This design was run with modified .lib files in place of the original ASAP7 PDK's. Gate delays, capacitances and power were changed (see the excerpt below), so these are not the results of the original ASAP7. The PDK's .lef, .gds and wire RC files are unchanged.

`config.mk`:
```
export PLATFORM = asap7
export DESIGN_NAME = spi_master_ctrl_flat
export DESIGN_NICKNAME = d
export VERILOG_FILES = /design/src/rtl/spi_master_ctrl_if.sv /design/src/rtl/spi_master_ctrl.sv /design/src/flat_wrapper.sv
export SDC_FILE = /design/constraint.sdc
export NUM_CORES = 1
export LEC_CHECK = 0
export ABC_AREA = 1
export BUFFER_PORTS_ARGS = -buffer_cell BUFx2_ASAP7_75t_R
export CORE_UTILIZATION = 35
export CORNER = WC
export DETAILED_ROUTE_END_ITERATION = 8
export PLACE_DENSITY = 0.66
export SLEW_MARGIN = 10
export SYNTH_ARGS = -nofsm -noshare
export SYNTH_HDL_FRONTEND = slang
export SYNTH_SLANG_ARGS = --single-unit
export WC_NLDM_LIB_FILES = /design/modified/asap7sc7p5t_AO_RVT_SS_nldm_211120.lib /design/modified/asap7sc7p5t_INVBUF_RVT_SS_nldm_220122.lib /design/modified/asap7sc7p5t_OA_RVT_SS_nldm_211120.lib /design/modified/asap7sc7p5t_SIMPLE_RVT_SS_nldm_211120.lib /design/modified/asap7sc7p5t_SEQ_RVT_SS_nldm_220123.lib
```
`constraint.sdc`:
```
# times in ps, capacitances in fF
create_clock -name clk -period 327 [get_ports clk]
set_input_delay 32.7 -clock clk [delete_from_list [all_inputs] [get_ports clk]]
set_output_delay 32.7 -clock clk [all_outputs]
set_load 2 [all_outputs]
```
`src/rtl/spi_master_ctrl_if.sv`:
```
// Word-level request/response bus of spi_master_ctrl: per-transfer configuration,
// transmit word with ready/valid, received word with a completion pulse.
interface spi_master_ctrl_if #(
  parameter int unsigned word_width = 8,
  parameter int unsigned SS_width   = 1,
  parameter int unsigned div_width  = 8
) ();
  localparam int unsigned ssv_width = $clog2((SS_width > 2) ? SS_width : 2);

  logic                  CPOL;
  logic                  CPHA;
  logic                  LSBF;
  logic [div_width-1:0]  DIV;
  logic [ssv_width-1:0]  SSV;
  logic [word_width-1:0] D_IN;
  logic                  in_valid;
  logic                  in_ready;
  logic [word_width-1:0] D_OUT;
  logic                  out_valid;
  logic                  busy;

  modport master (
    output CPOL, CPHA, LSBF, DIV, SSV, D_IN, in_valid,
    input  in_ready, D_OUT, out_valid, busy
  );

  modport slave (
    input  CPOL, CPHA, LSBF, DIV, SSV, D_IN, in_valid,
    output in_ready, D_OUT, out_valid, busy
  );
endinterface

```
`src/rtl/spi_master_ctrl.sv`:
```
// Full-duplex SPI master: one word per transaction, programmable SCLK divider, all CPOL/CPHA
// modes, MSB/LSB-first order, decoded slave select. SPI_MASTER_LOOPBACK_EN adds the LB port.
module spi_master_ctrl #(
  parameter int unsigned word_width = 8,
  parameter int unsigned SS_width   = 1,
  parameter int unsigned div_width  = 8
) (
  input  logic                clk,
  input  logic                rst,
  spi_master_ctrl_if.slave    bus,
  output logic                SCLK,
  input  logic                SD_IN,
  output logic                SD_OUT,
  output logic [SS_width-1:0] SS_OUT
`ifdef SPI_MASTER_LOOPBACK_EN
  ,
  input  logic                LB
`endif
);

  localparam int unsigned ssv_width  = $clog2((SS_width > 2) ? SS_width : 2);
  localparam int unsigned bit_width  = $clog2(word_width);
  localparam int unsigned edge_width = $clog2(2 * word_width + 1);
  localparam logic [edge_width-1:0] last_edge = edge_width'(2 * word_width);

  typedef enum logic [1:0] {StIdle, StSetup, StShift, StHold} state_e;

  function automatic logic [SS_width-1:0] tree_decoder(input logic [ssv_width-1:0] idx);
    logic [SS_width-1:0] dec;
    dec = '0;
    for (int unsigned i = 0; i < SS_width; i++) begin
      dec[i] = (idx == ssv_width'(i));
    end
    return dec;
  endfunction

  // Word position of the k-th bit on the wire.
  function automatic logic [bit_width-1:0] bit_pos(input logic lsbf,
                                                   input logic [bit_width-1:0] k);
    return lsbf ? k : bit_width'(word_width - 1) - k;
  endfunction

  logic lb_in;
`ifdef SPI_MASTER_LOOPBACK_EN
  assign lb_in = LB;
`else
  assign lb_in = 1'b0;
`endif

  state_e                state_q, state_d;
  logic [div_width-1:0]  hcnt_q, hcnt_d;
  logic [div_width-1:0]  div_q, div_d;
  logic [edge_width-1:0] edge_q, edge_d;
  logic                  cpol_q, cpol_d;
  logic                  cpha_q, cpha_d;
  logic                  lsbf_q, lsbf_d;
  logic                  lb_q, lb_d;
  logic [word_width-1:0] tx_q, tx_d;
  logic [word_width-1:0] rx_q, rx_d;
  logic [word_width-1:0] dout_q, dout_d;
  logic                  ov_q, ov_d;
  logic                  sclk_q, sclk_d;
  logic                  sdo_q, sdo_d;
  logic [SS_width-1:0]   ss_q, ss_d;

  logic [edge_width-1:0] edge_nxt;
  logic [bit_width-1:0]  k_half;
  logic [bit_width-1:0]  sidx;
  logic                  drive;
  logic                  sample;
  logic                  rx_src;

  always_ff @(posedge clk) begin
    if (rst) begin
      state_q <= StIdle;
      hcnt_q  <= '0;
      div_q   <= '0;
      edge_q  <= '0;
      cpol_q  <= 1'b0;
      cpha_q  <= 1'b0;
      lsbf_q  <= 1'b0;
      lb_q    <= 1'b0;
      tx_q    <= '0;
      rx_q    <= '0;
      dout_q  <= '0;
      ov_q    <= 1'b0;
      sclk_q  <= 1'b0;
      sdo_q   <= 1'b0;
      ss_q    <= '0;
    end else begin
      state_q <= state_d;
      hcnt_q  <= hcnt_d;
      div_q   <= div_d;
      edge_q  <= edge_d;
      cpol_q  <= cpol_d;
      cpha_q  <= cpha_d;
      lsbf_q  <= lsbf_d;
      lb_q    <= lb_d;
      tx_q    <= tx_d;
      rx_q    <= rx_d;
      dout_q  <= dout_d;
      ov_q    <= ov_d;
      sclk_q  <= sclk_d;
      sdo_q   <= sdo_d;
      ss_q    <= ss_d;
    end
  end

  always_comb begin
    state_d = state_q;
    hcnt_d  = hcnt_q;
    div_d   = div_q;
    edge_d  = edge_q;
    cpol_d  = cpol_q;
    cpha_d  = cpha_q;
    lsbf_d  = lsbf_q;
    lb_d    = lb_q;
    tx_d    = tx_q;
    rx_d    = rx_q;
    dout_d  = dout_q;
    ov_d    = 1'b0;
    sclk_d  = sclk_q;
    sdo_d   = sdo_q;
    ss_d    = ss_q;

    // Edge e = edge_nxt: CPHA=0 drives bit e/2 on even edges and samples bit (e-1)/2 on odd
    // ones; CPHA=1 drives bit (e-1)/2 on odd edges and samples bit e/2-1 on even ones.
    edge_nxt = edge_q + 1'b1;
    k_half   = edge_nxt[bit_width:1];
    drive    = cpha_q ? edge_nxt[0] : (!edge_nxt[0] && (edge_nxt != last_edge));
    sample   = cpha_q ? !edge_nxt[0] : edge_nxt[0];
    sidx     = cpha_q ? k_half - 1'b1 : k_half;
    rx_src   = lb_q ? tx_q[bit_pos(lsbf_q, sidx)] : SD_IN;

    unique case (state_q)
      StIdle: begin
        sclk_d = bus.CPOL;
        ss_d   = '0;
        if (bus.in_valid) begin
          cpol_d  = bus.CPOL;
          cpha_d  = bus.CPHA;
          lsbf_d  = bus.LSBF;
          div_d   = bus.DIV;
          lb_d    = lb_in;
          tx_d    = bus.D_IN;
          rx_d    = '0;
          hcnt_d  = '0;
          edge_d  = '0;
          state_d = StSetup;
          ss_d    = lb_in ? '0 : tree_decoder(bus.SSV);
          if (lb_in) begin
            sdo_d = 1'b0;
          end else if (!bus.CPHA) begin
            sdo_d = bus.D_IN[bit_pos(bus.LSBF, '0)];
          end
        end
      end
      StSetup, StShift: begin
        hcnt_d = hcnt_q + 1'b1;
        if (hcnt_q == div_q) begin
          hcnt_d = '0;
          edge_d = edge_nxt;
          if (!lb_q) begin
            sclk_d = ~sclk_q;
          end
          if (drive && !lb_q) begin
            sdo_d = tx_q[bit_pos(lsbf_q, k_half)];
          end
          if (sample) begin
            rx_d[bit_pos(lsbf_q, sidx)] = rx_src;
          end
          state_d = (edge_nxt == last_edge) ? StHold : StShift;
        end
      end
      StHold: begin
        hcnt_d = hcnt_q + 1'b1;
        if (hcnt_q == div_q) begin
          hcnt_d  = '0;
          state_d = StIdle;
          ov_d    = 1'b1;
          dout_d  = rx_q;
          ss_d    = '0;
        end
      end
      default: state_d = StIdle;
    endcase
  end

  assign bus.in_ready  = (state_q == StIdle);
  assign bus.busy      = (state_q != StIdle);
  assign bus.D_OUT     = dout_q;
  assign bus.out_valid = ov_q;
  assign SCLK          = sclk_q;
  assign SD_OUT        = sdo_q;
  assign SS_OUT        = ss_q;

endmodule

```
`src/flat_wrapper.sv`:
```
// flat-port wrapper written by rule: the top's interface ports become plain ports
module spi_master_ctrl_flat 
#(
  parameter int unsigned word_width = 8,
  parameter int unsigned SS_width   = 1,
  parameter int unsigned div_width  = 8
)
  (clk, rst, SCLK, SD_IN, SD_OUT, SS_OUT, bus_CPOL, bus_CPHA, bus_LSBF, bus_DIV, bus_SSV, bus_D_IN, bus_in_valid, bus_in_ready, bus_D_OUT, bus_out_valid, bus_busy);
  spi_master_ctrl_if #(.word_width(word_width), .SS_width(SS_width), .div_width(div_width)) bus_i ();
  input  logic clk;
  input  logic rst;
  output logic SCLK;
  input  logic SD_IN;
  output logic SD_OUT;
  output logic [SS_width-1:0] SS_OUT;
  input wire logic [$bits(bus_i.CPOL)-1:0] bus_CPOL;
  input wire logic [$bits(bus_i.CPHA)-1:0] bus_CPHA;
  input wire logic [$bits(bus_i.LSBF)-1:0] bus_LSBF;
  input wire logic [$bits(bus_i.DIV)-1:0] bus_DIV;
  input wire logic [$bits(bus_i.SSV)-1:0] bus_SSV;
  input wire logic [$bits(bus_i.D_IN)-1:0] bus_D_IN;
  input wire logic [$bits(bus_i.in_valid)-1:0] bus_in_valid;
  output wire logic [$bits(bus_i.in_ready)-1:0] bus_in_ready;
  output wire logic [$bits(bus_i.D_OUT)-1:0] bus_D_OUT;
  output wire logic [$bits(bus_i.out_valid)-1:0] bus_out_valid;
  output wire logic [$bits(bus_i.busy)-1:0] bus_busy;
  assign bus_i.CPOL = bus_CPOL;
  assign bus_i.CPHA = bus_CPHA;
  assign bus_i.LSBF = bus_LSBF;
  assign bus_i.DIV = bus_DIV;
  assign bus_i.SSV = bus_SSV;
  assign bus_i.D_IN = bus_D_IN;
  assign bus_i.in_valid = bus_in_valid;
  assign bus_in_ready = bus_i.in_ready;
  assign bus_D_OUT = bus_i.D_OUT;
  assign bus_out_valid = bus_i.out_valid;
  assign bus_busy = bus_i.busy;
  spi_master_ctrl #(.word_width(word_width), .SS_width(SS_width), .div_width(div_width)) u_core (.clk(clk), .rst(rst), .bus(bus_i), .SCLK(SCLK), .SD_IN(SD_IN), .SD_OUT(SD_OUT), .SS_OUT(SS_OUT));
endmodule
```
`asap7_excerpts/config.mk`:
```
# Excerpt of asap7/config.mk
# The design's config.mk overrides what is set with ?=.
export DONT_USE_CELLS          = *x1p*_ASAP7* *xp*_ASAP7*
export DONT_USE_CELLS          += SDF* ICG*
export PLACE_DENSITY ?= 0.60
export MIN_ROUTING_LAYER       ?= M2
export MIN_CLK_ROUTING_LAYER   ?= M4
export MAX_ROUTING_LAYER       ?= M7
```
`asap7_excerpts/tech.lef`:
```
# Excerpt of asap7/lef/asap7_tech_1x_201209.lef
LAYER M2
  TYPE ROUTING ;
  DIRECTION HORIZONTAL ;
  WIDTH 0.018 ;
  PITCH 0.045 0.036 ;
END M2
LAYER M3
  TYPE ROUTING ;
  DIRECTION VERTICAL ;
  PITCH 0.036 ;
  WIDTH 0.018 ;
END M3
LAYER M4
  TYPE ROUTING ;
  DIRECTION HORIZONTAL ;
  PITCH 0.048 ;
  WIDTH 0.024 ;
END M4
LAYER M5
  TYPE ROUTING ;
  DIRECTION VERTICAL ;
  PITCH 0.048 ;
  WIDTH 0.024 ;
END M5
LAYER M6
  TYPE ROUTING ;
  DIRECTION HORIZONTAL ;
  PITCH 0.064 ;
  WIDTH 0.032 ;
END M6
LAYER M7
  TYPE ROUTING ;
  DIRECTION VERTICAL ;
  PITCH 0.064 ;
  WIDTH 0.032 ;
  TYPE ROUTING ;
  DIRECTION VERTICAL ;
END M7
# Excerpt of asap7/lef/asap7sc7p5t_28_R_1x_220121a.lef
SITE asap7sc7p5t
  CLASS CORE ;
  SIZE 0.054 BY 0.270 ;
END asap7sc7p5t
```
`asap7_excerpts/setRC.tcl`:
```
# Excerpt of asap7/setRC.tcl
# kohm/um and fF/um, for estimates until the routed wires are extracted.
set_layer_rc -layer M2 -resistance 4.62311E-02 -capacitance 1.84542E-01
set_layer_rc -layer M3 -resistance 3.63251E-02 -capacitance 1.53955E-01
set_layer_rc -layer M4 -resistance 2.03083E-02 -capacitance 1.89434E-01
set_layer_rc -layer M5 -resistance 1.93005E-02 -capacitance 1.71593E-01
set_layer_rc -layer M6 -resistance 1.18619E-02 -capacitance 1.76146E-01
set_layer_rc -layer M7 -resistance 1.25311E-02 -capacitance 1.47030E-01
set_wire_rc -signal -resistance 3.23151E-02 -capacitance 1.73323E-01
set_wire_rc -clock -resistance 5.13971E-02 -capacitance 1.44549E-01
```
`asap7_excerpts/modified/cells.lib`:
```
/* Modified .lib (not the original ASAP7 values) */
/* Excerpt of the modified library that the flow read. It holds, for a selection of cell families,
   the type with the most instances after synthesis of the first run. Some cells of the worst setup
   path after layout of the first run are included. Delay tables are given for some arcs of that
   path, cut to the rows and columns near its slews and loads. The other tables are samples, cut to
   their first index points. All files have the units and conditions of the first. Other cells,
   attributes and tables are omitted. */
/* /design/modified/asap7sc7p5t_AO_RVT_SS_nldm_211120.lib (modified) */
library (asap7sc7p5t_AO_RVT_SS_nldm_211120) {
  delay_model : table_lookup;
  capacitive_load_unit (1,ff);
  leakage_power_unit : "1pW";
  time_unit : "1ps";
  voltage_unit : "1V";
  nom_voltage : 0.63;
  lu_table_template (delay_template_7x7_x1) {
    variable_1 : input_net_transition;
    variable_2 : total_output_net_capacitance;
  }
  cell (AOI21x1_ASAP7_75t_R) {
    area : 0.11664;
    leakage_power () {
      value : 1754.51;
    }
    pin (Y) {
      direction : output;
      function : "(!A1 * !B) + (!A2 * !B)";
      timing () {
        related_pin : "A2";
        timing_sense : negative_unate;
        timing_type : combinational;
        cell_rise (delay_template_7x7_x1) {
          index_1 ("5, 10, 20");
          index_2 ("0.36, 0.72");
          values ( \
            "10.7594, 12.7607", \
            "11.9604, 13.9786", \
            "14.1246, 16.187" \
          );
        }
      }
    }
    pin (A1) {
      direction : input;
      capacitance : 0.885327;
      rise_capacitance : 0.877897;
      fall_capacitance : 0.885327;
    }
    pin (A2) {
      direction : input;
      capacitance : 0.761403;
      rise_capacitance : 0.761403;
      fall_capacitance : 0.759469;
    }
    pin (B) {
      direction : input;
      capacitance : 0.917061;
      rise_capacitance : 0.917061;
      fall_capacitance : 0.915246;
    }
  }
}
/* /design/modified/asap7sc7p5t_INVBUF_RVT_SS_nldm_220122.lib (modified) */
library (asap7sc7p5t_INVBUF_RVT_SS_nldm_211120) {
  lu_table_template (delay_template_7x7_x1) {
    variable_1 : input_net_transition;
    variable_2 : total_output_net_capacitance;
  }
  cell (BUFx2_ASAP7_75t_R) {
    area : 0.0729;
    leakage_power () {
      value : 3036.3;
    }
    pin (Y) {
      direction : output;
      function : "A";
      timing () {
        related_pin : "A";
        timing_sense : positive_unate;
        timing_type : combinational;
        cell_rise (delay_template_7x7_x1) {
          index_1 ("5, 10");
          index_2 ("1.44, 2.88");
          values ( \
            "16.8409, 20.4963", \
            "18.1499, 21.8217" \
          );
        }
      }
    }
    pin (A) {
      direction : input;
      capacitance : 0.471045;
      rise_capacitance : 0.471045;
      fall_capacitance : 0.470929;
    }
  }
  cell (INVx1_ASAP7_75t_R) {
    area : 0.04374;
    leakage_power () {
      value : 601.084;
    }
    pin (Y) {
      direction : output;
      function : "!A";
      timing () {
        related_pin : "A";
        timing_sense : negative_unate;
        timing_type : combinational;
        cell_rise (delay_template_7x7_x1) {
          index_1 ("20, 40");
          index_2 ("0.72, 1.44");
          values ( \
            "15.0579, 19.8285", \
            "19.966, 26.5579" \
          );
        }
      }
    }
    pin (A) {
      direction : input;
      capacitance : 0.497739;
      rise_capacitance : 0.497739;
      fall_capacitance : 0.497176;
    }
  }
}
/* /design/modified/asap7sc7p5t_OA_RVT_SS_nldm_211120.lib (modified) */
library (asap7sc7p5t_OA_RVT_SS_nldm_211120) {
  lu_table_template (delay_template_7x7_x1) {
    variable_1 : input_net_transition;
    variable_2 : total_output_net_capacitance;
  }
  power_lut_template (power_template_7x7_x1) {
    variable_1 : input_transition_time;
    variable_2 : total_output_net_capacitance;
  }
  cell (OAI21x1_ASAP7_75t_R) {
    area : 0.11664;
    leakage_power () {
      value : 1508.28;
    }
    pin (Y) {
      direction : output;
      function : "(!A1 * !A2) + (!B)";
      timing () {
        related_pin : "A1";
        timing_sense : negative_unate;
        timing_type : combinational;
        cell_fall (delay_template_7x7_x1) {
          index_1 ("20, 40");
          index_2 ("2.88, 5.76");
          values ( \
            "16.8066, 25.5485", \
            "20.2945, 29.2262" \
          );
        }
      }
      internal_power () {
        related_pin : "B";
        when : "(!A1 * A2)";
        rise_power (power_template_7x7_x1) {
          index_1 ("5, 10");
          index_2 ("0.72, 1.44");
          values ( \
            "0.190028, 0.192406", \
            "0.186651, 0.189023" \
          );
        }
      }
    }
    pin (A1) {
      direction : input;
      capacitance : 1.13106;
      rise_capacitance : 1.13106;
      fall_capacitance : 1.12033;
    }
    pin (A2) {
      direction : input;
      capacitance : 0.961804;
      rise_capacitance : 0.961804;
      fall_capacitance : 0.959749;
    }
    pin (B) {
      direction : input;
      capacitance : 1.28432;
      rise_capacitance : 1.2833;
      fall_capacitance : 1.28432;
    }
  }
}
/* /design/modified/asap7sc7p5t_SIMPLE_RVT_SS_nldm_211120.lib (modified) */
library (asap7sc7p5t_SIMPLE_RVT_SS_nldm_211120) {
  lu_table_template (delay_template_7x7_x1) {
    variable_1 : input_net_transition;
    variable_2 : total_output_net_capacitance;
  }
  power_lut_template (power_template_7x7_x1) {
    variable_1 : input_transition_time;
    variable_2 : total_output_net_capacitance;
  }
  cell (AND3x1_ASAP7_75t_R) {
    area : 0.08748;
    leakage_power () {
      value : 1869.67;
    }
    pin (Y) {
      direction : output;
      function : "(A * B * C)";
      timing () {
        related_pin : "A";
        timing_sense : positive_unate;
        timing_type : combinational;
        cell_rise (delay_template_7x7_x1) {
          index_1 ("5, 10");
          index_2 ("0.72, 1.44, 2.88");
          values ( \
            "33.3339, 39.3978, 49.9178", \
            "34.5921, 40.6203, 51.1704" \
          );
        }
      }
    }
    pin (A) {
      direction : input;
      capacitance : 0.510261;
      rise_capacitance : 0.508753;
      fall_capacitance : 0.510261;
    }
    pin (B) {
      direction : input;
      capacitance : 0.475354;
      rise_capacitance : 0.475354;
      fall_capacitance : 0.466845;
    }
    pin (C) {
      direction : input;
      capacitance : 0.474619;
      rise_capacitance : 0.474619;
      fall_capacitance : 0.464466;
    }
  }
  cell (NAND2x1_ASAP7_75t_R) {
    area : 0.08748;
    leakage_power () {
      value : 1489.05;
    }
    pin (Y) {
      direction : output;
      function : "(!A) + (!B)";
      timing () {
        related_pin : "B";
        timing_sense : negative_unate;
        timing_type : combinational;
        cell_rise (delay_template_7x7_x1) {
          index_1 ("20, 40, 80");
          index_2 ("1.44, 2.88");
          values ( \
            "20.7573, 29.6362", \
            "27.3306, 36.4769", \
            "36.5603, 48.9417" \
          );
        }
      }
      internal_power () {
        related_pin : "B";
        rise_power (power_template_7x7_x1) {
          index_1 ("5, 10, 20");
          index_2 ("0.72, 1.44");
          values ( \
            "0.103739, 0.106984", \
            "0.0994783, 0.103541", \
            "0.0961698, 0.0983614" \
          );
        }
      }
    }
    pin (A) {
      direction : input;
      capacitance : 0.795413;
      rise_capacitance : 0.795413;
      fall_capacitance : 0.767481;
    }
    pin (B) {
      direction : input;
      capacitance : 0.795022;
      rise_capacitance : 0.794943;
      fall_capacitance : 0.795022;
    }
  }
  cell (NOR2x1_ASAP7_75t_R) {
    area : 0.08748;
    leakage_power () {
      value : 1961.17;
    }
    pin (Y) {
      direction : output;
      function : "(!A * !B)";
      timing () {
        related_pin : "A";
        timing_sense : negative_unate;
        timing_type : combinational;
        cell_fall (delay_template_7x7_x1) {
          index_1 ("40, 80");
          index_2 ("1.44, 2.88, 5.76");
          values ( \
            "28.6283, 36.3198, 50.3633", \
            "39.2695, 49.6883, 66.1773" \
          );
        }
      }
      timing () {
        related_pin : "B";
        timing_sense : negative_unate;
        timing_type : combinational;
        cell_fall (delay_template_7x7_x1) {
          index_1 ("20, 40, 80");
          index_2 ("2.88, 5.76, 11.52");
          values ( \
            "26.6724, 40.9157, 69.0594", \
            "34.269, 48.5264, 76.7271", \
            "46.8385, 64.0345, 92.2348" \
          );
        }
      }
    }
    pin (A) {
      direction : input;
      capacitance : 0.808576;
      rise_capacitance : 0.785259;
      fall_capacitance : 0.808576;
    }
    pin (B) {
      direction : input;
      capacitance : 0.821862;
      rise_capacitance : 0.821862;
      fall_capacitance : 0.820381;
    }
  }
  cell (OR3x1_ASAP7_75t_R) {
    area : 0.08748;
    leakage_power () {
      value : 973.409;
    }
    pin (Y) {
      direction : output;
      function : "(A) + (B) + (C)";
      timing () {
        related_pin : "A";
        timing_sense : positive_unate;
        timing_type : combinational;
        cell_rise (delay_template_7x7_x1) {
          index_1 ("5, 10");
          index_2 ("0.72, 1.44");
          values ( \
            "17.5182, 21.9562", \
            "19.1064, 23.5662" \
          );
        }
      }
    }
    pin (A) {
      direction : input;
      capacitance : 0.477786;
      rise_capacitance : 0.477786;
      fall_capacitance : 0.477142;
    }
    pin (B) {
      direction : input;
      capacitance : 0.444486;
      rise_capacitance : 0.438749;
      fall_capacitance : 0.444486;
    }
    pin (C) {
      direction : input;
      capacitance : 0.444939;
      rise_capacitance : 0.437166;
      fall_capacitance : 0.444939;
    }
  }
  cell (XOR2x2_ASAP7_75t_R) {
    area : 0.16038;
    leakage_power () {
      value : 4147.33;
    }
    pin (Y) {
      direction : output;
      function : "(A * !B) + (!A * B)";
      timing () {
        related_pin : "A";
        timing_sense : positive_unate;
        timing_type : combinational;
        when : "!B";
        cell_rise (delay_template_7x7_x1) {
          index_1 ("5, 10");
          index_2 ("1.44, 2.88");
          values ( \
            "34.0164, 40.3038", \
            "35.5164, 41.7903" \
          );
        }
      }
    }
    pin (A) {
      direction : input;
      capacitance : 1.02518;
      rise_capacitance : 0.948043;
      fall_capacitance : 1.02518;
    }
    pin (B) {
      direction : input;
      capacitance : 1.0904;
      rise_capacitance : 1.0904;
      fall_capacitance : 1.08071;
    }
  }
}
/* /design/modified/asap7sc7p5t_SEQ_RVT_SS_nldm_220123.lib (modified) */
library (asap7sc7p5t_SEQ_RVT_SS_nldm_220123) {
  lu_table_template (delay_template_7x7) {
    variable_1 : input_net_transition;
    variable_2 : total_output_net_capacitance;
  }
  power_lut_template (passive_power_template_7x1) {
    variable_1 : input_transition_time;
  }
  cell (DFFHQNx1_ASAP7_75t_R) {
    area : 0.2916;
    leakage_power () {
      value : 2959.35;
    }
    pin (QN) {
      direction : output;
      function : "IQN";
      timing () {
        related_pin : "CLK";
        timing_sense : non_unate;
        timing_type : rising_edge;
        cell_rise (delay_template_7x7) {
          index_1 ("20, 40, 80");
          index_2 ("2.88, 5.76");
          values ( \
            "53.8793, 65.9154", \
            "57.7541, 69.7879", \
            "63.661, 75.696" \
          );
        }
      }
    }
    pin (CLK) {
      direction : input;
      capacitance : 0.375176;
      rise_capacitance : 0.375116;
      fall_capacitance : 0.375176;
      internal_power () {
        when : "(!D * !QN)";
        fall_power (passive_power_template_7x1) {
          index_1 ("5, 10, 20");
          values ( \
            "0.415198, 0.413263, 0.409494" \
          );
        }
      }
    }
    pin (D) {
      direction : input;
      capacitance : 0.44077;
      rise_capacitance : 0.44077;
      fall_capacitance : 0.435672;
    }
    ff (IQN,IQNN) {
      clocked_on : "CLK";
      next_state : "!D";
    }
  }
}
```
Results with the modified .lib:
Word level (Yosys, flattened, before mapping)
Cells that the tools add are included.
- bits in registers: 53
- output and inout bits: 14
- eq/ne operators: 12
- $add $sub $neg: 5
- bitwise operators: 3
- reduce and logical (&&, ||, !) cells: 18
- multiplexer cells: 38
- magnitude comparators: 4
- operators with widths (operator ; number):
    two-way mux 8 bit ; 4
    one-hot mux 8 bit (2 select lines) ; 2
    two-way mux 1 bit ; 14
    < comparator 3 x 4 -> 1 bit, second input constant ; 3
    two-way mux 3 bit ; 4
    two-way mux 5 bit ; 2
    one-hot mux 5 bit (2 select lines) ; 1
    adder 8 x 1 -> 8 bit, second input constant ; 1
    bitwise mux 8 bit ; 1
    == test 8 bit ; 1
    inequality test 2 x 1 -> 1 bit, second input constant ; 4
    AND reduction 2 bit ; 4
    binary-select mux 1 bit (select 3 bit) ; 2
    two-way mux 2 bit ; 3
    one-hot mux 1 bit (2 select lines) ; 3
    one-hot mux 2 bit (3 select lines) ; 1
    AND reduction 3 bit ; 2
    nonzero test 2 bit ; 3
    subtractor 3 bit, first input constant ; 2
    adder 5 x 1 -> 5 bit, second input constant ; 1
    == test 5 bit, second input constant ; 1
    inequality test 5 bit, second input constant ; 1
    AND reduction 5 bit ; 1
    == test 2 bit, second input constant ; 2
    12 further kinds ; 17

Depth between registers and ports, before layout
Gate-level depths: netlist of the first run.
- depth after elaboration: 13
- mapped depth: 12

Worst setup path before layout of the first run
Ideal clock, no wire load.
- kind: flip-flop to flip-flop
- start point: register u_core.hcnt_q[1]
- end point: register u_core.hcnt_q[6]
- arrival: 303.2 ps
- setup time: 16.5 ps
- data required time: 310.5 ps
- cell stages (with the launch flop): 10
- slack: 7.3 ps
- period minus slack after synthesis: 319.7 ps
- cell sequence: DFFHQNx1 -> XNOR2x2 -> NAND2x1 -> NOR2x1 -> NAND2x1 -> OAI21x1 -> NOR2x1 -> INVx1 -> AO21x1 -> NOR2x2
- word-level cells in the longest chain between the ends: 3
- elaborated cells on any way between the ends: 4
- classes of those cells: add/sub (1); eq/ne (1); mux (2)
- RTL lines (item ; RTL line ; source):
    start, declared ; spi_master_ctrl.sv:51 ; logic [div_width-1:0] hcnt_q, hcnt_d;
    start signal, assigned ; spi_master_ctrl.sv:92 ; hcnt_q <= hcnt_d;
    adder 8 x 1 -> 8 bit / == test 8 bit (equally long branches) ; - ;
    two-way mux 8 bit (*) ; spi_master_ctrl.sv:160, spi_master_ctrl.sv:177 ;
    one-hot mux 8 bit (2 select lines) (*) ; spi_master_ctrl.sv:135 ; unique case (state_q)
Mark *: on every way between the ends. The rest lies on a longest branch, timed or not.
A chain may end at the register's enable or synchronous reset.

Worst setup path after layout of the first run
- start point: register u_core.hcnt_q[3]
- end point: register u_core.edge_q[4]
- word-level cells in the longest chain between the ends: 3
- RTL lines (item ; RTL line ; source):
    == test 8 bit ; spi_master_ctrl.sv:160 ; if (hcnt_q == div_q) begin
    inequality test 2 x 1 -> 1 bit (no line) ; - ;
    AND reduction 3 bit (no line) ; - ;
    end signal, assigned ; spi_master_ctrl.sv:94 ; edge_q <= edge_d;
    end, declared ; spi_master_ctrl.sv:53 ; logic [edge_width-1:0] edge_q, edge_d;
Every way passes these cells.

Use of the excerpt's cells after synthesis of the first run
- cells by type (cell type ; number ; area (um^2)):
    NAND2x1 ; 64 ; 5.599
    INVx1 ; 55 ; 2.406
    DFFHQNx1 ; 53 ; 15.455
    OAI21x1 ; 36 ; 4.199
    NOR2x1 ; 35 ; 3.062
    AOI21x1 ; 18 ; 2.100
    BUFx2 ; 12 ; 0.875
    OR3x1 ; 8 ; 0.700
    XOR2x2 ; 6 ; 0.962
    AND3x1 ; 6 ; 0.525
    other types (23) ; 96 ; 12.101
    all cells ; 389 ; 47.983

Worst setup path after layout of the first run, arc by arc
Extracted parasitics: loads include the wires, and delays are computed at the effective capacitance, not at the whole load.
- kind: flip-flop to flip-flop
- clock arrival at the launching flip-flop: 58.1 ps
- arc by arc (cell type ; pins ; edge in and out ; wire delay to the input (ps) ; slew at the input (ps) ; fanout ; load (fF) ; arc delay (ps)):
    DFFHQNx1 ; CLK -> QN ; rise -> rise ; 0.0 ; 31.5 ; 5 ; 4.30 ; 61.8
    NOR2x1 ; A -> Y ; rise -> fall ; 0.4 ; 46.0 ; 2 ; 1.87 ; 32.6
    INVx1 ; A -> Y ; fall -> rise ; 0.1 ; 33.2 ; 1 ; 0.92 ; 19.9
    AOI22x1 ; A1 -> Y ; rise -> fall ; 0.1 ; 22.9 ; 1 ; 0.90 ; 14.1
    NAND2x1 ; A -> Y ; fall -> rise ; 0.1 ; 21.9 ; 2 ; 2.18 ; 28.4
    OAI21x1 ; A1 -> Y ; rise -> fall ; 0.3 ; 39.4 ; 5 ; 3.65 ; 22.4
    NAND2x1 ; B -> Y ; fall -> rise ; 0.3 ; 37.0 ; 2 ; 1.56 ; 27.0
    NOR2x1 ; B -> Y ; rise -> fall ; 0.1 ; 34.1 ; 6 ; 5.02 ; 42.1
    AO21x1 ; A1 -> Y ; fall -> fall ; 0.5 ; 64.1 ; 1 ; 0.88 ; 39.8
    AOI21x1 ; A2 -> Y ; fall -> rise ; 0.1 ; 15.4 ; 1 ; 0.51 ; 14.0
- arrival: 362.1 ps
- data required time: 372.5 ps
- slack: 10.5 ps

Results with the modified .lib:
==> flow_metrics.tcl, run 1 <==
set metrics [dict create \
    status "completed" \
    routedWlPerCell_um 1.56 \
    syn-instance-count 389 \
    route.m4.wl_um 46 \
    clock_latency_ps 59 \
    grt_pass1_wl_um 1390 \
    ys_types 33 \
    wl_um 834 \
    vias 3182 \
    start_kind "flop" \
    clk_pin_slew_worst_paths_ps 32 \
    gp_congestion 0.570 \
    relSlewSlack 0.687 \
    p_seq_frac 0.296 \
    ys_seq_elements 53 \
    cellLeakagePower_uw 0.737 \
    antenna_left 0 \
    track_usage 0.0571 \
    p_clk_frac 0.094 \
    finalClockSkew_ps 4.97 \
    first_pass_iters 4 \
    synth_commonest_cells "NAND2x1 (64), INVx1 (55), DFFHQNx1 (53)" \
    setup_viol 0 \
    yosys.area.top_type_share 0.322 \
    start_util 0.354 \
    async_reset_ff_frac 0 \
    grt-ovfl-total 0 \
    seq_area_frac_synth 0.322 \
    netlist_top_cells_area "DFFHQNx1 (32%), NAND2x1 (12%), OAI21x1 (8.8%)" \
    pin_count 38 \
    synthToLayoutAreaGrowth_pct 16.1 \
    peakVddDrop_v 0.00394 \
    cts_root_buffer "BUFx4" \
    cp.required_ps 373 \
    power_per_cell_area_mw_per_mm2 13200 \
    stdcell_count 535 \
    fin_crit_ps 317 \
    max-clock-path-buffers 2 \
    p_int_uw 367 \
    path_max_fanout 6 \
    drv_slew 0 \
    wl_m3_um 430 \
    synth-main-ff-cell "DFFHQNx1" \
    wl_m2_um 332 \
    row_count 43 \
    cap_violations 0 \
    swShare 0.501 \
    final.setup.tns_ps 0 \
    cts_tree "built" \
    syn_area_um2 48.0 \
    yosysMostFrequentCell "NAND2x1" \
    first_iter_violations 55 \
    drive_gt1_frac 0.336 \
    hp-class "in -> reg" \
    antenna_cells 0 \
    min_period_over_period 0.968 \
    rsz0062_at_grt "true" \
    comb_power_share 0.611 \
    worst_pin_slew_ps 100 \
    grt_max_degree 35 \
    syn_nets 413 \
    synth_top_area_cell "DFFHQNx1" \
    switching_power_uw 369 \
    core-area_um2 135 \
    path_class "reg -> reg" \
    via_per_inst 5.95 \
    cts_sinks 53 \
    endpoint_kind "flop" \
    dieArea_um2 188 \
    drc 0 \
    io_buffers 37 \
    power_uw 736 \
    synth_warnings 1 \
    worstPathArrival_ps 362 \
    dp_hpwl_um 648 \
    dp.cells 520 \
    nets 472 \
    cts_made_buffers 5 \
    grt_pass1_vias 3069 \
    chipHeight_um 13.7 \
    htreeDepth 2 \
    fp.dieW_um 13.7 \
    avgSynthCellArea_um2 0.123 \
    finalHoldViolations 0 \
    fmax_mhz 3160 \
]
[final timing paths]
check                                                    from  slack, ps  depth (start not counted)                            end
worst max register to register  u_core.hcnt_q[3]$_SDFFE_PP0P_         10                          9  u_core.edge_q[4]$_SDFFE_PP0P_
worst min-delay path                               bus_DIV[4]          7                          2   u_core.div_q[4]$_SDFFE_PP0P_
worst min register to register    u_core.rx_q[4]$_SDFFE_PP0P_         60                          3    u_core.rx_q[4]$_SDFFE_PP0P_
worst max-delay path            u_core.hcnt_q[3]$_SDFFE_PP0P_         10                          9  u_core.edge_q[4]$_SDFFE_PP0P_
[metal layers]
layer,share of wire,global-route usage
M6,0,0
M3,0.52,0.119
M5,0.031,0.0206
M7,0,0
M4,0.055,0.0189
M2,0.40,0.118
[power groups by stage]
stage	sequential, uW	combinational (uW)	clock [uW]
2_1_floorplan	215	364	0
3_3_place_gp	222	425	0
3_5_place_dp	222	428	0
4_1_cts	217	436	71.2
5_1_grt	219	480	76.6
6_report	218	449	69.2
[cells in the final DEF (no fill, tap or decap), drive strengths merged, types with 4 or more instances in the layout]
cell type  instances
BUF               73
NAND2             71
INV               63
DFFHQN            53
NOR2              38
OAI21             36
OA211             29
AOI21             18
OA21              11
AO21              10
OR3                8
XOR2               6
AND3               6
AOI211             5
XNOR2              5
NAND3              4
[timing repair]
item | CTS | global route
hold buffers | 0 | 0
setup endpoints to repair | 8 | 10
gates resized for setup | 1 | 3
gates cloned | 0 | 0
pin swaps | 1 | 6
setup buffers | 1 | 6
[cell families (layout without fill, tap and decap cells)]
| group | Yosys count | count (layout) | share of synthesized area |
|---|---|---|---|
| AND/OR/NAND/NOR | 134 | 134 | 0.270 |
| flip-flops | 53 | 53 | 0.322 |
| XOR/XNOR | 11 | 11 | 0.0371 |
| AO/OA/AOI/OAI | 114 | 114 | 0.277 |
| buffers and inverters | 77 | 137 | 0.0939 |
[metrics by stage]
step                      area (um^2)  utilization  worst slack, ps  hold slack, ps
after global placement           53.7        0.397             5.43            59.4
after detailed placement         53.7        0.397             1.01            60.3
after global routing             55.7        0.411            -2.08            2.43
after CTS                        54.9        0.405            0.292            5.69
after floorplan                  48.0            -             7.28            54.6
final                            55.7        0.411             10.5            7.25
[area by class of cell]
type                       count  area (um^2)
fill                         671         79.7
multi-input combinational    259         28.2
sequential                    53         15.5
timing repair buffer          68         5.64
inverter                      61         2.89
tap                           86         2.51
clock inverter                 3        0.525
clock buffer                   5        0.510
[critical path: stages, from the launching register on]
cell,delay (ps)
DFFHQNx1,62
NOR2x1,33
INVx1,20
AOI22x1,14
NAND2x1,28
OAI21x1,22
NAND2x1,27
NOR2x1,42
AO21x1,40
AOI21x1,14
[sequential cells by signal, summed over array words and instances (netlist names), 2 cells and up]
name and flops:
u_core.bus.D_OUT 8, u_core.div_q 8, u_core.hcnt_q 8, u_core.rx_q 8
u_core.tx_q 8, u_core.edge_q 5, u_core.state_q 2
Note: power is estimated with default switching activity, not from simulation.
==> inputs of run 2 (changes only) <==
--- a/config.mk
+++ b/config.mk
@@ -5,7 +5,6 @@
 export SDC_FILE = /design/constraint.sdc
 export NUM_CORES = 1
 export LEC_CHECK = 0
-export ABC_AREA = 1
 export BUFFER_PORTS_ARGS = -buffer_cell BUFx2_ASAP7_75t_R
 export CORE_UTILIZATION = 35
 export CORNER = WC
Results with the modified .lib:
==> flow_metrics.tcl, run 2 <==
set metrics [dict create \
    status "finished, violations left" \
    violations "negative setup slack" \
    stdcell_count 551 \
    seqCellArea_um2 15.5 \
    start_util 0.362 \
    clk_pin_slew_worst_paths_ps 32 \
    yosys.area.top_type_share 0.324 \
    nets 490 \
    cts_tree "built" \
    first_iter_violations 109 \
    io_buffers 37 \
    p_clk_frac 0.142 \
    chipHeight_um 13.7 \
    synth-main-ff-cell "DFFHQNx1" \
    path_max_fanout 8 \
    avgSynthCellArea_um2 0.125 \
    htreeDepth 2 \
    cap_violations 0 \
    min_period_over_period 1.03 \
    p_int_uw 298 \
    netlist_top_cells_area "DFFHQNx1 (32%), OA211x2 (7.8%), AND3x1 (6.1%)" \
    r2r_end "u_core.rx_q[2]$_SDFFE_PP0P_" \
    finalClockSkew_ps 4.85 \
    start_kind "flop" \
    rsz0062_at_grt "true" \
    syn_nets 404 \
    dp_hpwl_um 708 \
    comb_power_share 0.490 \
    syn_area_um2 47.7 \
    fmax_mhz 2970 \
    gp_congestion 0.557 \
    hold_buffers 0 \
    p_seq_frac 0.368 \
    critPathCapture "u_core.rx_q[2]$_SDFFE_PP0P_" \
    grt_max_degree 43 \
    power_uw 489 \
    cts_root_buffer "BUFx4" \
    r2r-start "u_core.div_q[7]$_SDFFE_PP0P_" \
    setup_ws_ps -9.63 \
    pin_count 38 \
    max-clock-path-buffers 2 \
    fp.dieW_um 13.7 \
    wl_m2_um 359 \
    route.m4.wl_um 71 \
    peakVddDrop_v 0.00214 \
    cp.required_ps 373 \
    cts_made_buffers 5 \
    synthToLayoutAreaGrowth_pct 21.3 \
    fin_crit_ps 337 \
    routedWlPerCell_um 1.69 \
    track_usage 0.0637 \
    endpoint_kind "flop" \
    nFillCells 661 \
    relSlewSlack 0.681 \
    top_layer "M5" \
    reg2reg_depth 6 \
    via_per_inst 6.53 \
    core-area_um2 132 \
    rrSetupSlack_ps -10 \
    wl_m3_um 466 \
    yosysMostFrequentCell "DFFHQNx1" \
    finalHoldViolations 0 \
    ys_types 38 \
    synth_top_area_cell "DFFHQNx1" \
    multi_input_area_um2 28.4 \
    vias 3598 \
    row_count 42 \
    drive_gt1_frac 0.484 \
    async_reset_ff_frac 0 \
    synth_warnings 1 \
    drv_slew 0 \
    worstPathArrival_ps 382 \
    dp.cells 537 \
    wl_um 929 \
    dieArea_um2 187 \
    crit_path_start "u_core.div_q[7]$_SDFFE_PP0P_" \
    grt-ovfl-total 0 \
    ys_seq_elements 53 \
    antenna_left 0 \
    power_per_cell_area_mw_per_mm2 8460 \
    drc 0 \
    clock_latency_ps 58 \
    worst_pin_slew_ps 102 \
    antenna_cells 0 \
    grt_pass1_wl_um 1550 \
    first_pass_iters 3 \
    path_class "reg -> reg" \
    hp-class "in -> reg" \
    cellLeakagePower_uw 0.888 \
    setup_viol 8 \
    syn-instance-count 380 \
    synth_commonest_cells "DFFHQNx1 (53), INVx1 (45), AND3x1 (33)" \
    switching_power_uw 191 \
    swShare 0.390 \
    seq_area_frac_synth 0.324 \
    cts_sinks 53 \
    grt_pass1_vias 3488 \
    final_common_cell "BUFx3" \
    final.setup.tns_ps -50.4 \
    final_cell_mix "BUFx3 (59), DFFHQNx1 (53), INVx1 (45), BUFx2 (37)" \
]
[run 2: cells by family (layout without fill, tap and decap cells)]
logic type,Yosys count,count (layout),share of synthesized area
xor+xnor,20,20,0.0673
buf+inv,66,153,0.0841
flops,53,53,0.324
fa+ha+maj,2,2,0.00550
simple gates,148,148,0.285
compound gates,91,91,0.234
[run 2: critical path, cell delays in order (launching register included)]
cell and delay [ps]:
DFFHQNx1 51, XNOR2x2 48, AND4x2 59, AO21x1 28, AND4x2 68, AND3x1 46, OR3x1 22
[run 2: power groups by stage]
stage               Combinational [uW]  Clock [uW]  Sequential, uW
floorplan                          174           0             183
global placement                   230           0             185
detailed placement                 230           0             186
CTS                                233        71.2             180
global route                       254        75.4             181
finish                             240        69.4             180
[run 2: area by class of cell]
type                       instances  area share
clock buffer                       5     0.00882
timing repair buffer              99       0.143
multi-input combinational        261       0.492
sequential                        53       0.267
clock inverter                     3     0.00907
tap                               84      0.0423
inverter                          46      0.0373
[run 2: through the flow]
| step | instance area, um^2 | worst slack, ps | hold WS [ps] | util |
|---|---|---|---|---|
| final | 57.8 | -9.63 | 7.88 | 0.439 |
| after global routing | 57.8 | -17.5 | 4.62 | 0.439 |
| after floorplan | 47.9 | -37.8 | 54.1 | - |
| after global placement | 56.2 | -3.12 | 61.8 | 0.427 |
| after detailed placement | 56.2 | -5.74 | 63.0 | 0.427 |
| after CTS | 57.3 | -9.58 | 6.57 | 0.435 |
[run 2: repair_timing]
action                     in CTS  in global routing
cloned                          0                  0
hold endpoints to repair        0                  0
gates resized for setup         1                  1
pin swaps                       2                 13
setup endpoints to repair      11                 21
setup buffers                   0                  6
[run 2: metal layers]
| layer | GRT usage | up-vias |
|---|---|---|
| M1 | - | 1490 |
| M2 | 0.136 | 1904 |
| M3 | 0.137 | 171 |
| M4 | 0.0131 | 33 |
| M5 | 0.0221 | 0 |
| M6 | 0 | 0 |
| M7 | 0 | - |
[run 2: worst min-delay path by stage]
| stage | start | end | slack, ps | depth (start not counted) |
|---|---|---|---|---|
| finish | bus_DIV[7] | u_core.div_q[7]$_SDFFE_PP0P_ | 8 | 2 |
| global route | bus_DIV[7] | u_core.div_q[7]$_SDFFE_PP0P_ | 5 | 2 |
| CTS | bus_DIV[7] | u_core.div_q[7]$_SDFFE_PP0P_ | 7 | 2 |
| detailed placement | u_core.SS_OUT$_SDFFE_PP0P_ | u_core.SS_OUT$_SDFFE_PP0P_ | 63 | 2 |
| global placement | u_core.SS_OUT$_SDFFE_PP0P_ | u_core.SS_OUT$_SDFFE_PP0P_ | 62 | 2 |
| floorplan | bus_SSV | u_core.SS_OUT$_SDFFE_PP0P_ | 54 | 2 |
==> inputs of run 3 (changes only) <==
--- a/config.mk
+++ b/config.mk
@@ -9,7 +9,6 @@
 export CORE_UTILIZATION = 35
 export CORNER = WC
 export DETAILED_ROUTE_END_ITERATION = 8
-export PLACE_DENSITY = 0.66
 export SLEW_MARGIN = 10
 export SYNTH_ARGS = -nofsm -noshare
 export SYNTH_HDL_FRONTEND = slang
==> constraint.sdc (replaced) <==
# times in ps, capacitances in fF
create_clock -name clk -period 400 [get_ports clk]
set_input_delay 40 -clock clk [delete_from_list [all_inputs] [get_ports clk]]
set_output_delay 40 -clock clk [all_outputs]
set_load 2 [all_outputs]
Results with the modified .lib:
==> flow_metrics.tcl, run 3 (synthesis results as in run 2) <==
set metrics [dict create \
    worst_pin_slew_ps 112 \
    finalHoldViolations 0 \
    max-clock-path-buffers 2 \
    stdcell_area_um2 52.9 \
    power_per_cell_area_mw_per_mm2 6930 \
    worst_path_most_repeated_cell "AND2x4" \
    cp_top_family "simple AND/OR/NAND/NOR gates" \
    swShare 0.400 \
    chipHeight_um 13.7 \
    grt_pass1_vias 3206 \
    stdcell_count 500 \
    track_usage 0.0606 \
    p_seq_frac 0.411 \
    start_kind "flop" \
    first_iter_violations 70 \
    min_period_over_period 0.941 \
    path_class "reg -> reg" \
    crit_buf_inv 1 \
    peakVddDrop_v 0.00182 \
    final.setup.tns_ps 0 \
    core-area_um2 132 \
    drc 0 \
    cts_tree "built" \
    synthToLayoutAreaGrowth_pct 10.9 \
    vias 3467 \
    wl_um 902 \
    cellLeakagePower_uw 0.723 \
    cts_sinks 53 \
    crit_slowest_cell "OR4x2" \
    htreeDepth 2 \
    gp_congestion 0.540 \
    fin_util 0.401 \
    antenna_cells 0 \
    rrSetupSlack_ps 24 \
    nets 439 \
    worstPathArrival_ps 423 \
    crit_chain "AND2x4, INVx11, NOR2x2, OR4x2, OR3x1, XOR2x2, AND2x4" \
    fin_crit_ps 376 \
    setup_viol 0 \
    antenna_left 0 \
    final_cell_mix "DFFHQNx1 (53), INVx1 (44), BUFx2 (37), AND3x1 (33), OA211x2 (32)" \
    grt-ovfl-total 0 \
    dp.cells 492 \
    dieArea_um2 187 \
    io_buffers 37 \
    relSlewSlack 0.650 \
    cts_resized 0 \
    cts_made_buffers 5 \
    cts_root_buffer "BUFx4" \
    via_per_inst 6.93 \
    nFillCells 650 \
    endpoint_kind "flop" \
    multi_input_area_um2 28.2 \
    postCtsSetupBuffers 0 \
    rsz0062_at_grt "false" \
    routedWlPerCell_um 1.80 \
    critical_path.max_stage_delay_ps 76 \
    p_clk_frac 0.163 \
    drive_gt1_frac 0.416 \
    seqCellArea_um2 15.5 \
    first_pass_iters 4 \
    pin_count 38 \
    start_util 0.362 \
    fp.dieW_um 13.7 \
    post_dp_cell_area_um2 51.9 \
    clk_pin_slew_worst_paths_ps 32 \
    cp.required_ps 446 \
    final_common_cell "DFFHQNx1" \
    grt_max_degree 43 \
    comb_power_share 0.426 \
    fin_hold_ws_ps 16.1 \
    cap_violations 0 \
    switching_power_uw 146 \
    drv_slew 0 \
    dp_hpwl_um 667 \
    status "completed" \
    grt_pass1_wl_um 1460 \
    row_count 42 \
    path_max_fanout 9 \
    fmax_mhz 2660 \
    clock_latency_ps 57 \
    finalClockSkew_ps 4.39 \
    p_int_uw 219 \
    hold_buffers 0 \
    hp-class "in -> reg" \
]
run 3: changes by cell type in the layout (fill, tap and decap cells not counted), sizes merged:
cell | previous run | this run
BUF | 104 | 54
CKINVDC | 1 | 0
run 3: worst paths after layout:
path | cells after the start | start | end
setup / recovery | 7 | u_core.state_q[1]$_SDFFE_PP0P_ | u_core.hcnt_q[7]$_SDFFE_PP0P_
hold / removal | 2 | bus_D_IN[1] | u_core.tx_q[1]$_SDFFE_PP0P_
setup reg to reg | 7 | u_core.state_q[1]$_SDFFE_PP0P_ | u_core.hcnt_q[7]$_SDFFE_PP0P_
hold reg to reg | 2 | u_core.SS_OUT$_SDFFE_PP0P_ | u_core.SS_OUT$_SDFFE_PP0P_
run 3: metrics by stage:
stage | power [uW] | setup slack, ps
after floorplan | 290 | 32.8
after global placement | 309 | 29.9
after detailed placement | 310 | 24.8
after CTS | 367 | 25.6
after global routing | 381 | 15.8
final | 366 | 23.5
run 3: power groups by stage:
stage | Sequential, uW | Combinational, uW | Clock, uW
2_1_floorplan | 150 | 140 | 0
3_3_place_gp | 155 | 154 | 0
3_5_place_dp | 155 | 155 | 0
4_1_cts | 151 | 156 | 60.9
5_1_grt | 151 | 165 | 64.5
6_report | 151 | 156 | 59.8
run 3: layout make-up:
cell class | count | area share
inverter | 46 | 0.0411
timing repair buffer | 48 | 0.0692
sequential | 53 | 0.292
multi-input combinational | 261 | 0.534
tap | 84 | 0.0463
clock buffer | 6 | 0.0130
clock inverter | 2 | 0.00414
run 3: routing by layer:
metal	GRT usage	vias to the layer above	wire length, um
M1	-	1388	-
M2	0.140	1893	372
M3	0.121	152	434
M4	0.0113	34	59
M5	0.0227	0	36
M6	0	0	0
M7	0	-	0
